### config.mk
export PLATFORM = ihp-sg13g2
export DESIGN_NAME = mem_access
export DESIGN_NICKNAME = d
export VERILOG_FILES = /design/src/rtl/mem_access_pkg.sv /design/src/rtl/mem_access_lsu_format.sv /design/src/rtl/mem_access.sv
export SDC_FILE = /design/constraint.sdc
export NUM_CORES = 1
export LEC_CHECK = 0
export ABC_AREA = 1
export BUFFER_PORTS_ARGS = -buffer_cell sg13g2_buf_2
export CAP_MARGIN = 40
export CORE_MARGIN = 20
export CORE_UTILIZATION = 57
export CTS_CLUSTER_SIZE = 6
export DETAILED_ROUTE_END_ITERATION = 7
export GPL_TIMING_DRIVEN = 0
export PLACE_DENSITY = 0.87
export SETUP_SLACK_MARGIN = 0.3
export SKIP_LAST_GASP = 1
export SYNTH_ARGS = -nofsm -noshare
export SYNTH_HDL_FRONTEND = slang
export SYNTH_SLANG_ARGS = --single-unit
### constraint.sdc
create_clock -name clk -period 2 [get_ports clk]
set_input_delay 0.4 -clock clk [delete_from_list [all_inputs] [get_ports clk]]
set_output_delay 0.4 -clock clk [all_outputs]
set_load 0.01 [all_outputs]
### src/rtl/mem_access_pkg.sv
// Shared decode patterns, funct3 encodings and memory-stage types for the RV32I memory stage.
package mem_access_pkg;

    localparam logic [31:0] I_ALL_LOADS = 32'b???????_?????_?????_???_?????_0000011;
    localparam logic [31:0] S_ALL       = 32'b???????_?????_?????_???_?????_0100011;
    localparam logic [31:0] R_ALL       = 32'b???????_?????_?????_???_?????_0110011;

    localparam logic [2:0] F3_B  = 3'b000;
    localparam logic [2:0] F3_H  = 3'b001;
    localparam logic [2:0] F3_W  = 3'b010;
    localparam logic [2:0] F3_BU = 3'b100;
    localparam logic [2:0] F3_HU = 3'b101;

    typedef enum logic [1:0] {IDLE, REQ, RESP} mem_state_t;

    typedef struct packed {
        logic        we;
        logic [31:0] addr;
        logic [3:0]  be;
        logic [31:0] wdata;
    } dmem_req_t;

    typedef struct packed {
        logic [31:0] instr;
        logic [4:0]  rd;
        logic [2:0]  funct3;
        logic [1:0]  offset;
    } mem_op_t;

    function automatic logic is_load(input logic [31:0] instr);
        logic r;
        r = 1'b0;
        casez (instr)
            I_ALL_LOADS: r = instr[14:12] inside {F3_B, F3_H, F3_W, F3_BU, F3_HU};
            default:     r = 1'b0;
        endcase
        return r;
    endfunction

    function automatic logic is_store(input logic [31:0] instr);
        logic r;
        r = 1'b0;
        casez (instr)
            S_ALL:   r = instr[14:12] inside {F3_B, F3_H, F3_W};
            default: r = 1'b0;
        endcase
        return r;
    endfunction

    function automatic logic is_rtype(input logic [31:0] instr);
        logic r;
        r = 1'b0;
        casez (instr)
            R_ALL:   r = 1'b1;
            default: r = 1'b0;
        endcase
        return r;
    endfunction

    // funct3[1:0] encodes access size for both loads and stores.
    function automatic logic misaligned(input logic [2:0] funct3, input logic [1:0] offset);
        return (funct3[1:0] == 2'b01 && offset[0]) ||
               (funct3[1:0] == 2'b10 && offset != 2'b00);
    endfunction

endpackage

### src/rtl/mem_access_lsu_format.sv
// Load lane extract/extend and store byte-enable/lane-replication, purely combinational.
module lsu_format
    import mem_access_pkg::*;
(
    input  logic [2:0]  funct3,
    input  logic [1:0]  offset,
    input  logic [31:0] rdata,
    input  logic [31:0] store_data,
    output logic [31:0] load_data,
    output logic [3:0]  be,
    output logic [31:0] wdata
);
    localparam int NUM_LANES = 4;

    logic [7:0]  lane_b;
    logic [15:0] lane_h;

    always_comb begin
        lane_b = rdata[{offset, 3'b000} +: 8];
        lane_h = offset[1] ? rdata[31:16] : rdata[15:0];
        case (funct3)
            F3_B:    load_data = {{24{lane_b[7]}}, lane_b};
            F3_H:    load_data = {{16{lane_h[15]}}, lane_h};
            F3_BU:   load_data = {24'h0, lane_b};
            F3_HU:   load_data = {16'h0, lane_h};
            default: load_data = rdata;
        endcase
    end

    always_comb begin
        case (funct3[1:0])
            2'b00:   be = 4'b0001 << offset;
            2'b01:   be = 4'b0011 << offset;
            default: be = 4'b1111;
        endcase
    end

    for (genvar i = 0; i < NUM_LANES; i++) begin : g_lane
        assign wdata[8*i +: 8] = (funct3[1:0] == 2'b00) ? store_data[7:0] :
                                 (funct3[1:0] == 2'b01) ? store_data[8*(i%2) +: 8] :
                                                          store_data[8*i +: 8];
    end

endmodule

### src/rtl/mem_access.sv
// RV32I memory stage: runs the req/gnt/rvalid data port, stalls upstream, registers the writeback bundle.
module mem_access
    import mem_access_pkg::*;
#(
    parameter int RESP_TIMEOUT = 255
) (
    input  logic        clk,
    input  logic        rst_n,
    input  logic [31:0] instr_i,
    input  logic [31:0] alu_result_i,
    input  logic [31:0] rs2_i,
    input  logic [4:0]  sel_rd_i,
    output logic        stall_o,
    output logic        dmem_req_o,
    output logic        dmem_we_o,
    output logic [31:0] dmem_addr_o,
    output logic [3:0]  dmem_be_o,
    output logic [31:0] dmem_wdata_o,
    input  logic        dmem_gnt_i,
    input  logic        dmem_rvalid_i,
    input  logic [31:0] dmem_rdata_i,
    output logic [31:0] wb_instr_o,
    output logic [31:0] wb_data_o,
    output logic [4:0]  wb_rd_o,
    output logic        wb_we_o,
    output logic        misalign_o,
    output logic        bus_err_o
);
    localparam int CNT_W = $clog2(RESP_TIMEOUT + 1);
    localparam logic [CNT_W-1:0] CNT_MAX = CNT_W'(RESP_TIMEOUT - 1);

    mem_state_t       state_q, state_d;
    logic [CNT_W-1:0] cnt_q, cnt_d;
    dmem_req_t        req_q;
    mem_op_t          op_q;

    logic is_ld, is_st, is_mem, is_r, mis;
    logic stall, start, ld_done, st_done, abort;
    logic [2:0]  fmt_f3;
    logic [1:0]  fmt_off;
    logic [31:0] fmt_load, fmt_wdata;
    logic [3:0]  fmt_be;

    assign is_ld  = is_load(instr_i);
    assign is_st  = is_store(instr_i);
    assign is_mem = is_ld | is_st;
    assign is_r   = is_rtype(instr_i);
    assign mis    = is_mem && misaligned(instr_i[14:12], alu_result_i[1:0]);

    // Store lanes are built from the incoming op in IDLE; load formatting uses the captured op.
    assign fmt_f3  = (state_q == IDLE) ? instr_i[14:12]      : op_q.funct3;
    assign fmt_off = (state_q == IDLE) ? alu_result_i[1:0]   : op_q.offset;

    lsu_format u_fmt (
        .funct3     (fmt_f3),
        .offset     (fmt_off),
        .rdata      (dmem_rdata_i),
        .store_data (rs2_i),
        .load_data  (fmt_load),
        .be         (fmt_be),
        .wdata      (fmt_wdata)
    );

    always_comb begin
        state_d = state_q;
        cnt_d   = cnt_q;
        stall   = 1'b0;
        start   = 1'b0;
        ld_done = 1'b0;
        st_done = 1'b0;
        abort   = 1'b0;
        case (state_q)
            IDLE: begin
                if (is_mem && !mis) begin
                    stall   = 1'b1;
                    start   = 1'b1;
                    state_d = REQ;
                end
            end
            REQ: begin
                stall = 1'b1;
                if (dmem_gnt_i) begin
                    if (req_q.we) begin
                        stall   = 1'b0;
                        st_done = 1'b1;
                        state_d = IDLE;
                    end else if (dmem_rvalid_i) begin
                        stall   = 1'b0;
                        ld_done = 1'b1;
                        state_d = IDLE;
                    end else begin
                        cnt_d   = '0;
                        state_d = RESP;
                    end
                end
            end
            RESP: begin
                stall = 1'b1;
                if (dmem_rvalid_i) begin
                    stall   = 1'b0;
                    ld_done = 1'b1;
                    state_d = IDLE;
                end else if (cnt_q == CNT_MAX) begin
                    stall   = 1'b0;
                    abort   = 1'b1;
                    state_d = IDLE;
                end else begin
                    cnt_d = cnt_q + 1'b1;
                end
            end
            default: state_d = IDLE;
        endcase
    end

    // Gated so a held memory instruction cannot raise stall while reset is asserted.
    assign stall_o      = rst_n & stall;
    assign dmem_req_o   = (state_q == REQ);
    assign dmem_we_o    = req_q.we;
    assign dmem_addr_o  = req_q.addr;
    assign dmem_be_o    = req_q.be;
    assign dmem_wdata_o = req_q.wdata;

    always_ff @(posedge clk or negedge rst_n) begin
        if (!rst_n) begin
            state_q    <= IDLE;
            cnt_q      <= '0;
            req_q      <= '0;
            op_q       <= '0;
            wb_instr_o <= '0;
            wb_data_o  <= '0;
            wb_rd_o    <= '0;
            wb_we_o    <= 1'b0;
            misalign_o <= 1'b0;
            bus_err_o  <= 1'b0;
        end else begin
            state_q    <= state_d;
            cnt_q      <= cnt_d;
            wb_we_o    <= 1'b0;
            misalign_o <= 1'b0;
            bus_err_o  <= 1'b0;
            if (start) begin
                req_q <= '{we: is_st, addr: {alu_result_i[31:2], 2'b00}, be: fmt_be, wdata: fmt_wdata};
                op_q  <= '{instr: instr_i, rd: sel_rd_i, funct3: instr_i[14:12], offset: alu_result_i[1:0]};
            end
            if (state_q == IDLE && !start) begin
                wb_instr_o <= instr_i;
                wb_data_o  <= alu_result_i;
                wb_rd_o    <= sel_rd_i;
                wb_we_o    <= is_r && (sel_rd_i != 5'd0);
                misalign_o <= mis;
            end
            if (st_done) wb_instr_o <= op_q.instr;
            if (ld_done) begin
                wb_instr_o <= op_q.instr;
                wb_data_o  <= fmt_load;
                wb_rd_o    <= op_q.rd;
                wb_we_o    <= (op_q.rd != 5'd0);
            end
            if (abort) begin
                wb_instr_o <= op_q.instr;
                bus_err_o  <= 1'b1;
            end
        end
    end

endmodule

==> impl_metrics.csv, run 1 <==
group,metric,value,unit
critical_path,rr_worst_depth,23,
placed_design,dpl.hpwl,36570,um
sta,slew_headroom,88.68,%
sta,finalHoldViolCount,0,
layout,layoutNonFillerInstCount,1501,
layout,antenna_cells,0,
sta,finalClockSkew,0.01017,ns
layout,final_nets,1636,
detailed_routing,drt_first_pass_iters,5,
critical_path,r2r-end,"misalign_o",
detailed_routing,antenna_left,0,
die,num_io_pins,280,
critical_path,crit_chain,"nor2_2 > buf_8 > and3_1 > nand2_2 > buf_1 > buf_1 > buf_1 > buf_1 > buf_1 > buf_1 > buf_1 > buf_1 > buf_2 > buf_1 > buf_1 > buf_1 > buf_1 > buf_1 > buf_1 > buf_1 > buf_1 > buf_1 > nor2_1",
pwr,pwr-share-clk,35.8,%
synthesis,synth.avg_cell_area,15.79,um2
die,placementRows,44,
pwr,peakVddDrop,9.159,mV
die,num_tap_cells,0,
synthesis,synth_cell_types,28,
sta,fin_crit_sh,95.85,%
die,die_x,210.2,um
critical_path,cp.arrival,2.17,ns
synthesis,syn_inst,1045,
critical_path,cp-start-kind,"flip-flop",
pwr,power_density,458.0,nW/um2
critical_path,rr_startpoint,"state_q[0]",
critical_path,cp_num_buf_inv,19,
pwr,seqPwrFrac,55.3,%
synthesis,synth_warnings,1,
detailed_routing,remaining_drc_errors,0,
sta,finalMaxSlewViolations,0,
critical_path,crit_fanout,3,
sta,max_clock_freq,521.6,MHz
detailed_routing,routed_wl,46870,um
global_route,overflow,0,
layout,utilization,76.88,%
synthesis,syn_area,16510,um2
min_path,min_path_type,"in -> reg",
sta,drv_fanout,1,
min_path,min-delay-start,"sel_rd_i[2]",
placed_design,gp_congestion,0.6157,
placed_design,dp.cells,1417,
die,dieArea,44170,um2
critical_path,cp-end-kind,"flip-flop",
layout,area_growth,31.64,%
global_route,grt_usage,13.70,%
critical_path,r2r_slack,0.08,ns
critical_path,cp_slowest_cell,"dfrbpq_2",
die,die_y,210.2,um
pwr,switching_share,17.97,%
detailed_routing,drt-vias-per-instance,6.176,
pwr,combPwrFrac,8.9,%
layout,final_cell_mix,"319 x buf_2, 223 x nand2_1, 186 x dfrbpq_1",
sta,worst-slew-pin-transition,0.2839,ns
placed_design,portBuffers,276,
critical_path,path_common_cell,"buf_1",
critical_path,critPathMaxStageDelay,0.20,ns
layout,drive_above_1_share,27.85,%
critical_path,path_class,"reg -> reg",
global_route,first_global_vias,9172,
pwr,power.internal,8.163,mW
cts,clock-sinks,188,
synthesis,synth_top_area_share,55.80,%
min_path,holdPathEnd,"op_q[7]",
pwr,p_leak,595.4,nW
sta,finalSetupViolCount,0,
layout,fillerInstances,1130,
global_route,grt_max_degree,17,
global_route,grt_antenna_before_repair,0,
synthesis,synth-seq-area-share,55.80,%
synthesis,ys_ff_latch,188,
synthesis,synthTopCellsByArea,"dfrbpq_1 56%, nand2_1 9.8%, nand3_1 5.1%",
sta,min_period,1.917,ns
die,initial_core_util,58.40,%
cts,clk_pin_slew,0.03,ns
min_path,worstHoldPathCells,3,
detailed_routing,drt_first_iter_violations,718,
job,maxCapViolCount,0,
critical_path,crit_family,"buffers and inverters",
pwr,power.switching,1.789,mW
cts,clk_latency,0.38,ns
global_route,grt_pass1_wl,68620,um
cts,cts_buffers,49,
outcome,status,"complete, but fails checks",
die,core_area,28260,um2
cts,htree_levels,5,
detailed_routing,via_count,9270,
sta,rsz0062_at_grt,"yes",
cts,cts_tree,"done",
detailed_routing,drt-wirelength-per-cell,31.23,um
outcome,violations,"max-fanout violations",
critical_path,cp.required,2.25,ns
cts,cts_hold_buf,0,
cts,cts-root-buf,"buf_8",
layout,final_common_cell,"buf_2",
synthesis,synth_top_cell_by_area,"dfrbpq_1",
cts,ctsLongestPathBuffers,3,
## worst min-delay path, delay by kind of cell
family / cells / cell delay, ns
buf+inv: 1 / 0.06
simple gates: 1 / 0.04
compound gates: 1 / 0.04
## what timing repair did
action,in CTS,in global routing
gates resized for setup,28,31
pin swaps,2,5
setup endpoints to repair,104,99
setup buffers,23,8
gates cloned,0,0
## registers in the layout, summed over array words and instances, names as in the netlist, 2 cells and up
signal and flops:
dmem_wdata_o 32, wb_instr_o 32, dmem_be_o 4, op_q 39, cnt_q 8, state_q 2
wb_rd_o 5, dmem_addr_o 30, wb_data_o 32
## power groups by stage
stage               sequential, mW  clock, mW  combinational, mW
floorplan                     5.57          0              0.322
global placement              5.56          0              0.794
detailed placement            5.54          0              0.850
CTS                           5.50       3.55              0.862
global route                  5.53       3.73              0.958
finish                        5.51       3.56              0.881
## synthesized netlist by cell type
cell	number
a21oi_1	86
a21oi_2	1
a22oi_1	49
and3_1	2
buf_1	29
buf_2	27
buf_4	8
buf_8	2
dfrbpq_1	188
inv_1	108
inv_2	2
inv_4	3
mux2_1	29
nand2_1	223
nand2_2	5
nand2b_1	29
nand3_1	92
nand4_1	2
nor2_1	58
nor2_2	6
nor2b_1	9
nor2b_2	1
nor3_1	2
nor3_2	1
nor4_1	2
o21ai_1	79
or2_1	1
tielo	1
## per-stage QoR
stage	hold slack [ns]	total power [mW]	cell area (um2)	setup TNS (ns)	setup slack, ns
after detailed placement	0.2697	6.387	19710	-3.157	-0.1610
final	0.2018	9.952	21730	0	0.08296
after global placement	0.2660	6.350	19020	-156.24	-1.142
after CTS	0.1787	9.920	21500	0	0.2700
after global routing	0.1770	10.21	21730	-0.009891	-0.009891
after floorplan	0.2542	5.891	16510	0	0.4763
## worst max path at each step
stage,startpoint,endpoint,slack (ns),depth (start not counted)
2_1_floorplan,instr_i[12],stall_o,0.48,9
3_5_place_dp,dmem_gnt_i,wb_instr_o[30],-0.16,14
4_1_cts,state_q[0],wb_instr_o[30],0.27,15
3_3_place_gp,rst_n,stall_o,-1.14,3
5_1_grt,state_q[0],misalign_o,-0.01,23
6_report,state_q[0],misalign_o,0.08,23
## final cells by class
| cell class | count | area [um2] | area share (%) |
|---|---|---|---|
| multi-input combinational | 677 | 6056 | 27.87 |
| tie | 2 | 14.52 | 0.06681 |
| buffer | 66 | 667.7 | 3.073 |
| clock inverter | 4 | 21.77 | 0.1002 |
| sequential | 188 | 9214 | 42.41 |
| clock buffer | 49 | 1504 | 6.923 |
| inverter | 113 | 649.6 | 2.990 |
| timing repair buffer | 402 | 3600 | 16.57 |
## kinds of logic after synthesis
group	count (synthesis)	synth area share [%]
and+or+nand+nor	433	20.99
muxes	29	3.188
buffers and inverters	179	7.597
AOI/OAI and AO/OA	215	12.38
other	1	0.04398
DFF	188	55.80
## metal layers
layer | vias up | track usage (%) | wire length (um)
Metal1 | 4494 | - | -
Metal2 | 4352 | 33.99 | 22900
Metal3 | 422 | 21.68 | 21090
Metal4 | 2 | 0.5585 | 2872
Metal5 | - | 0 | 13
Power figures use the tool's default switching activity.
==> run 2: changes to the inputs <==
- CORE_UTILIZATION: 57 -> 55
- PLACE_DENSITY: 0.87 -> 0.85
==> impl_metrics.csv, run 2 (synthesis results as in run 1) <==
group,metric,value,unit
outcome,status,"complete, but fails checks",
outcome,violations,"max-fanout violations",
critical_path,critPathMaxStageDelay,0.16,ns
placed_design,dpl.hpwl,37100,um
placed_design,place_ws,-0.1515,ns
global_route,grt_usage,13.32,%
global_route,busiest_layer,"Metal2",
detailed_routing,drt_first_iter_violations,656,
critical_path,cp.arrival,1.35,ns
critical_path,path_common_cell,"nand3_1",
global_route,metal3_usage,21.30,%
critical_path,cp_num_buf_inv,4,
die,num_tap_cells,0,
layout,final_cell_mix,"323 x buf_2, 221 x nand2_1, 186 x dfrbpq_1",
global_route,overflow,0,
cts,htree_levels,5,
detailed_routing,drt-vias-per-instance,6.177,
cts,cts-root-buf,"buf_8",
cts,clock-sinks,188,
critical_path,path_class,"in -> out",
min_path,min_path_type,"in -> reg",
detailed_routing,routed_wl,46380,um
pwr,power_density,458.0,nW/um2
global_route,use_metal2,32.87,%
global_route,first_global_vias,9165,
sta,finalHoldViolCount,0,
sta,slew_headroom,89.40,%
cts,cts_buffers,49,
die,initial_core_util,56.15,%
critical_path,cp-end-kind,"primary output",
global_route,grt_max_degree,17,
detailed_routing,via_count,9222,
die,num_io_pins,280,
sta,finalSetupViolCount,0,
die,dieArea,45470,um2
layout,fin_area,21730,um2
critical_path,crit_fanout,6,
layout,final_common_cell,"buf_2",
cts,cts_tree,"done",
sta,worst_slack,0.2496,ns
detailed_routing,drt_first_pass_iters,6,
die,die_y,213.2,um
sta,fin_crit_sh,87.52,%
critical_path,cp.required,1.60,ns
job,maxCapViolCount,0,
critical_path,cp_slowest_cell,"o21ai_1",
pwr,p_leak,652.1,nW
layout,drive_above_1_share,28.80,%
critical_path,crit_chain,"buf_1 > o21ai_1 > nand3_1 > nor2b_2 > buf_8 > inv_8 > nand3_1 > a21oi_2 > nor2b_1 > buf_2",
layout,area_growth,31.63,%
pwr,peakVddDrop,5.328,mV
detailed_routing,drt-wirelength-per-cell,31.07,um
cts,clk_pin_slew,0.03,ns
detailed_routing,remaining_drc_errors,0,
sta,drv_fanout,1,
sta,worst-slew-pin-transition,0.2657,ns
sta,finalMaxSlewViolations,0,
placed_design,gp_congestion,0.6170,
die,die_x,213.2,um
global_route,grt_pass1_wl,67970,um
die,core_area,29390,um2
critical_path,crit_family,"simple AND/OR/NAND/NOR gates",
placed_design,portBuffers,276,
die,placementRows,45,
cts,ctsLongestPathBuffers,3,
layout,layoutNonFillerInstCount,1493,
layout,final_nets,1628,
sta,max_clock_freq,571.3,MHz
sta,finalClockSkew,0.007410,ns
global_route,grt_antenna_before_repair,0,
layout,antenna_cells,0,
global_route,metal4_usage,0.4122,%
detailed_routing,antenna_left,0,
placed_design,dp.cells,1416,
layout,largest_register,"op_q",
layout,largest_reg_flops,39,
critical_path,cp-start-kind,"input pin",
sta,min_period,1.750,ns
sta,rsz0062_at_grt,"yes",
placed_design,dpl_cell_area,19700,um2
cts,clk_latency,0.37,ns
cts,cts_hold_buf,0,
sta,hold_slack,0.2084,ns
run 2: worst register-to-register path, stage by stage, from the launching register on:
cell      delay (ns)
dfrbpq_2        0.19
nor2_2          0.09
buf_8           0.09
buf_2           0.11
nand2_1         0.10
nand2_2         0.10
nand2_1         0.06
nand3_1         0.04
nand2_1         0.07
nand3_1         0.05
buf_2           0.11
buf_4           0.10
buf_4           0.10
nand3_1         0.12
nand2_1         0.08
nand2_1         0.07
run 2: worst paths after layout:
check                            start  slack [ns]  cells past startpoint              end
setup / recovery           instr_i[12]        0.25                     10          stall_o
min in group asynchronous        rst_n        0.51                      3  dmem_wdata_o[7]
hold / removal             sel_rd_i[2]        0.21                      3          op_q[7]
max in group asynchronous        rst_n        0.74                      5   wb_instr_o[11]
hold reg to reg               op_q[13]        0.27                      2         op_q[13]
setup reg to reg            state_q[0]        0.38                     15    wb_data_o[23]
run 2: layout make-up:
type | instances | area, um2
inverter | 113 | 649.6
clock inverter | 4 | 21.77
timing repair buffer | 394 | 3578
clock buffer | 49 | 1504
fill | 1301 | 7668
buffer | 66 | 682.2
sequential | 188 | 9214
multi-input combinational | 677 | 6062
tie | 2 | 14.52
run 2: power by group:
part | switching [mW] | internal, mW
logic | 0.485 | 0.394
registers | 0.110 | 5.39
clock network | 1.19 | 2.38
run 2: what timing repair did:
| item | in CTS | in global routing |
|---|---|---|
| pin swaps | 5 | 8 |
| gates cloned | 0 | 0 |
| endpoints found under the setup margin | 102 | 111 |
| setup buffers | 9 | 15 |
| resized for setup | 23 | 48 |
run 2: metal layers:
layer,wire (um),vias up
Metal1,-,4464
Metal2,22510,4329
Metal3,20980,424
Metal4,2875,5
Metal5,19,-
run 2: through the flow:
| stage | TNS (ns) | util [%] | total power [mW] |
|---|---|---|---|
| after floorplan | 0 | - | 5.891 |
| after detailed placement | -3.518 | 67.02 | 6.390 |
| final | 0 | 73.91 | 9.950 |
| after CTS | 0 | 72.77 | 9.933 |
| after global placement | -159.11 | 64.70 | 6.352 |
| after global routing | 0 | 73.91 | 10.21 |
==> run 3: changes to the inputs <==
- ABC_CLOCK_PERIOD_IN_PS: default -> 1950
- CORE_UTILIZATION: 55 -> 53
- PLACE_DENSITY: 0.85 -> 0.82
- SETUP_SLACK_MARGIN: 0.3 -> 0.02
- clock period: 2 -> 1.95 ns (I/O delays scaled with it)
==> impl_metrics.csv, run 3 (synthesis results as in run 1) <==
group,metric,value,unit
outcome,status,"complete, but fails checks",
outcome,violations,"max-fanout violations",
die,die_x,216.5,um
pwr,power.switching,1.821,mW
cts,cts_tree,"done",
pwr,combPwrFrac,8.7,%
cts,clk_latency,0.37,ns
job,maxCapViolCount,0,
pwr,p_leak,707.3,nW
sta,max_clock_freq,545.7,MHz
pwr,peakVddDrop,16.16,mV
cts,clk_pin_slew,0.03,ns
layout,layoutNonFillerInstCount,1470,
critical_path,cp.arrival,1.44,ns
sta,worst-slew-pin-transition,0.2916,ns
layout,final_nets,1605,
sta,finalClockSkew,0.005499,ns
placed_design,place_ws,-0.2115,ns
cts,ctsLongestPathBuffers,3,
global_route,grt_pass1_wl,68030,um
layout,antenna_cells,0,
layout,drive_above_1_share,26.67,%
sta,drv_fanout,1,
layout,area_growth,28.91,%
die,initial_core_util,55.08,%
layout,largest_reg_flops,39,
detailed_routing,drt-vias-per-instance,6.167,
detailed_routing,drt_first_iter_violations,601,
placed_design,dpl.hpwl,37530,um
sta,worst_slack,0.1175,ns
pwr,switching_share,17.88,%
sta,finalHoldViolCount,0,
placed_design,portBuffers,276,
pwr,seqPwrFrac,55.4,%
detailed_routing,remaining_drc_errors,0,
die,placementRows,45,
detailed_routing,drt_first_pass_iters,5,
sta,min_period,1.833,ns
layout,largest_register,"op_q",
cts,cts-root-buf,"buf_8",
min_path,min_path_type,"in -> reg",
placed_design,dp.cells,1416,
sta,tns,0,ns
pwr,pwr-share-clk,35.9,%
pwr,power.internal,8.365,mW
pwr,power_density,478.7,nW/um2
detailed_routing,routed_wl,46150,um
die,dieArea,46860,um2
global_route,grt_usage,12.79,%
layout,final_common_cell,"buf_2",
detailed_routing,drt-wirelength-per-cell,31.40,um
critical_path,cp-start-kind,"flip-flop",
sta,slew_headroom,88.37,%
die,num_tap_cells,0,
die,core_area,29960,um2
cts,cts_hold_buf,0,
cts,htree_levels,5,
layout,final_cell_mix,"309 x buf_2, 223 x nand2_1, 187 x dfrbpq_1",
global_route,overflow,0,
global_route,first_global_vias,9075,
detailed_routing,antenna_left,0,
sta,finalMaxSlewViolations,0,
cts,clock-sinks,188,
die,num_io_pins,280,
detailed_routing,via_count,9066,
sta,finalSetupViolCount,0,
sta,fin_crit_sh,93.98,%
die,die_y,216.5,um
sta,rsz0062_at_grt,"no",
global_route,grt_antenna_before_repair,0,
critical_path,path_class,"reg -> out",
critical_path,cp-end-kind,"primary output",
placed_design,gp_congestion,0.6149,
critical_path,cp.required,1.56,ns
global_route,grt_max_degree,17,
cts,cts_buffers,49,
critical_path,crit_fanout,8,
-- run 3: power by group through the flow --
| stage | logic [mW] | clock network, mW | registers [mW] |
|---|---|---|---|
| global placement | 0.819 | 0 | 5.70 |
| finish | 0.883 | 3.66 | 5.65 |
| global route | 0.967 | 3.83 | 5.67 |
| floorplan | 0.331 | 0 | 5.71 |
| detailed placement | 0.873 | 0 | 5.68 |
| CTS | 0.881 | 3.66 | 5.64 |
-- run 3: per-stage QoR --
step	total power, mW	hold WS (ns)	instance area [um2]	util [%]
final	10.19	0.1926	21280	71.01
after global routing	10.46	0.1692	21280	71.01
after CTS	10.19	0.1679	21230	70.86
after detailed placement	6.554	0.2690	19700	65.74
after global placement	6.519	0.2643	19020	63.46
after floorplan	6.042	0.2542	16510	-
-- run 3: layout make-up --
type | count | area, um2
Multi-Input combinational cell | 677 | 6035
Clock buffer | 49 | 1504
Inverter | 113 | 636.9
Sequential cell | 188 | 9212
Buffer | 66 | 618.7
Timing Repair Buffer | 371 | 3235
Tie cell | 2 | 14.52
Fill cell | 1346 | 8687
Clock inverter | 4 | 21.77
-- run 3: path summary, 6_finish.rpt --
| check | from | slack, ns | endpoint | depth (start not counted) |
|---|---|---|---|---|
| max reg2reg | state_q[0] | 0.13 | dmem_addr_o[30] | 11 |
| max | state_q[0] | 0.12 | stall_o | 11 |
| max in group asynchronous | rst_n | 0.84 | wb_data_o[29] | 5 |
| min | sel_rd_i[2] | 0.19 | op_q[7] | 3 |
| min in group asynchronous | rst_n | 0.57 | wb_rd_o[1] | 3 |
| min reg2reg | op_q[12] | 0.28 | op_q[12] | 2 |
-- run 3: layer usage --
layer / part of all wire [%] / track usage (%) / wire [um]
Metal2: 49 / 31.13 / 22420
Metal3: 46 / 20.93 / 21310
Metal4: 5.2 / 0.2241 / 2391
Metal5: 0.063 / 0 / 29
-- run 3: timing repair --
item / CTS / global route
gates cloned: 0 / 0
endpoints found under the hold margin: 0 / 0
endpoints found under the setup margin: 30 / 39
setup buffers: 0 / 1
pin swaps: 0 / 1
gates resized for setup: 5 / 10
-- run 3: worst max-delay path: stages (launching register included) --
cell      delay (ns)
dfrbpq_1        0.21
nor2_2          0.10
buf_8           0.10
and3_1          0.12
nand2_2         0.06
nor2b_2         0.05
buf_2           0.10
inv_2           0.08
nand3_1         0.06
a21oi_1         0.05
nor2b_1         0.07
buf_2           0.09
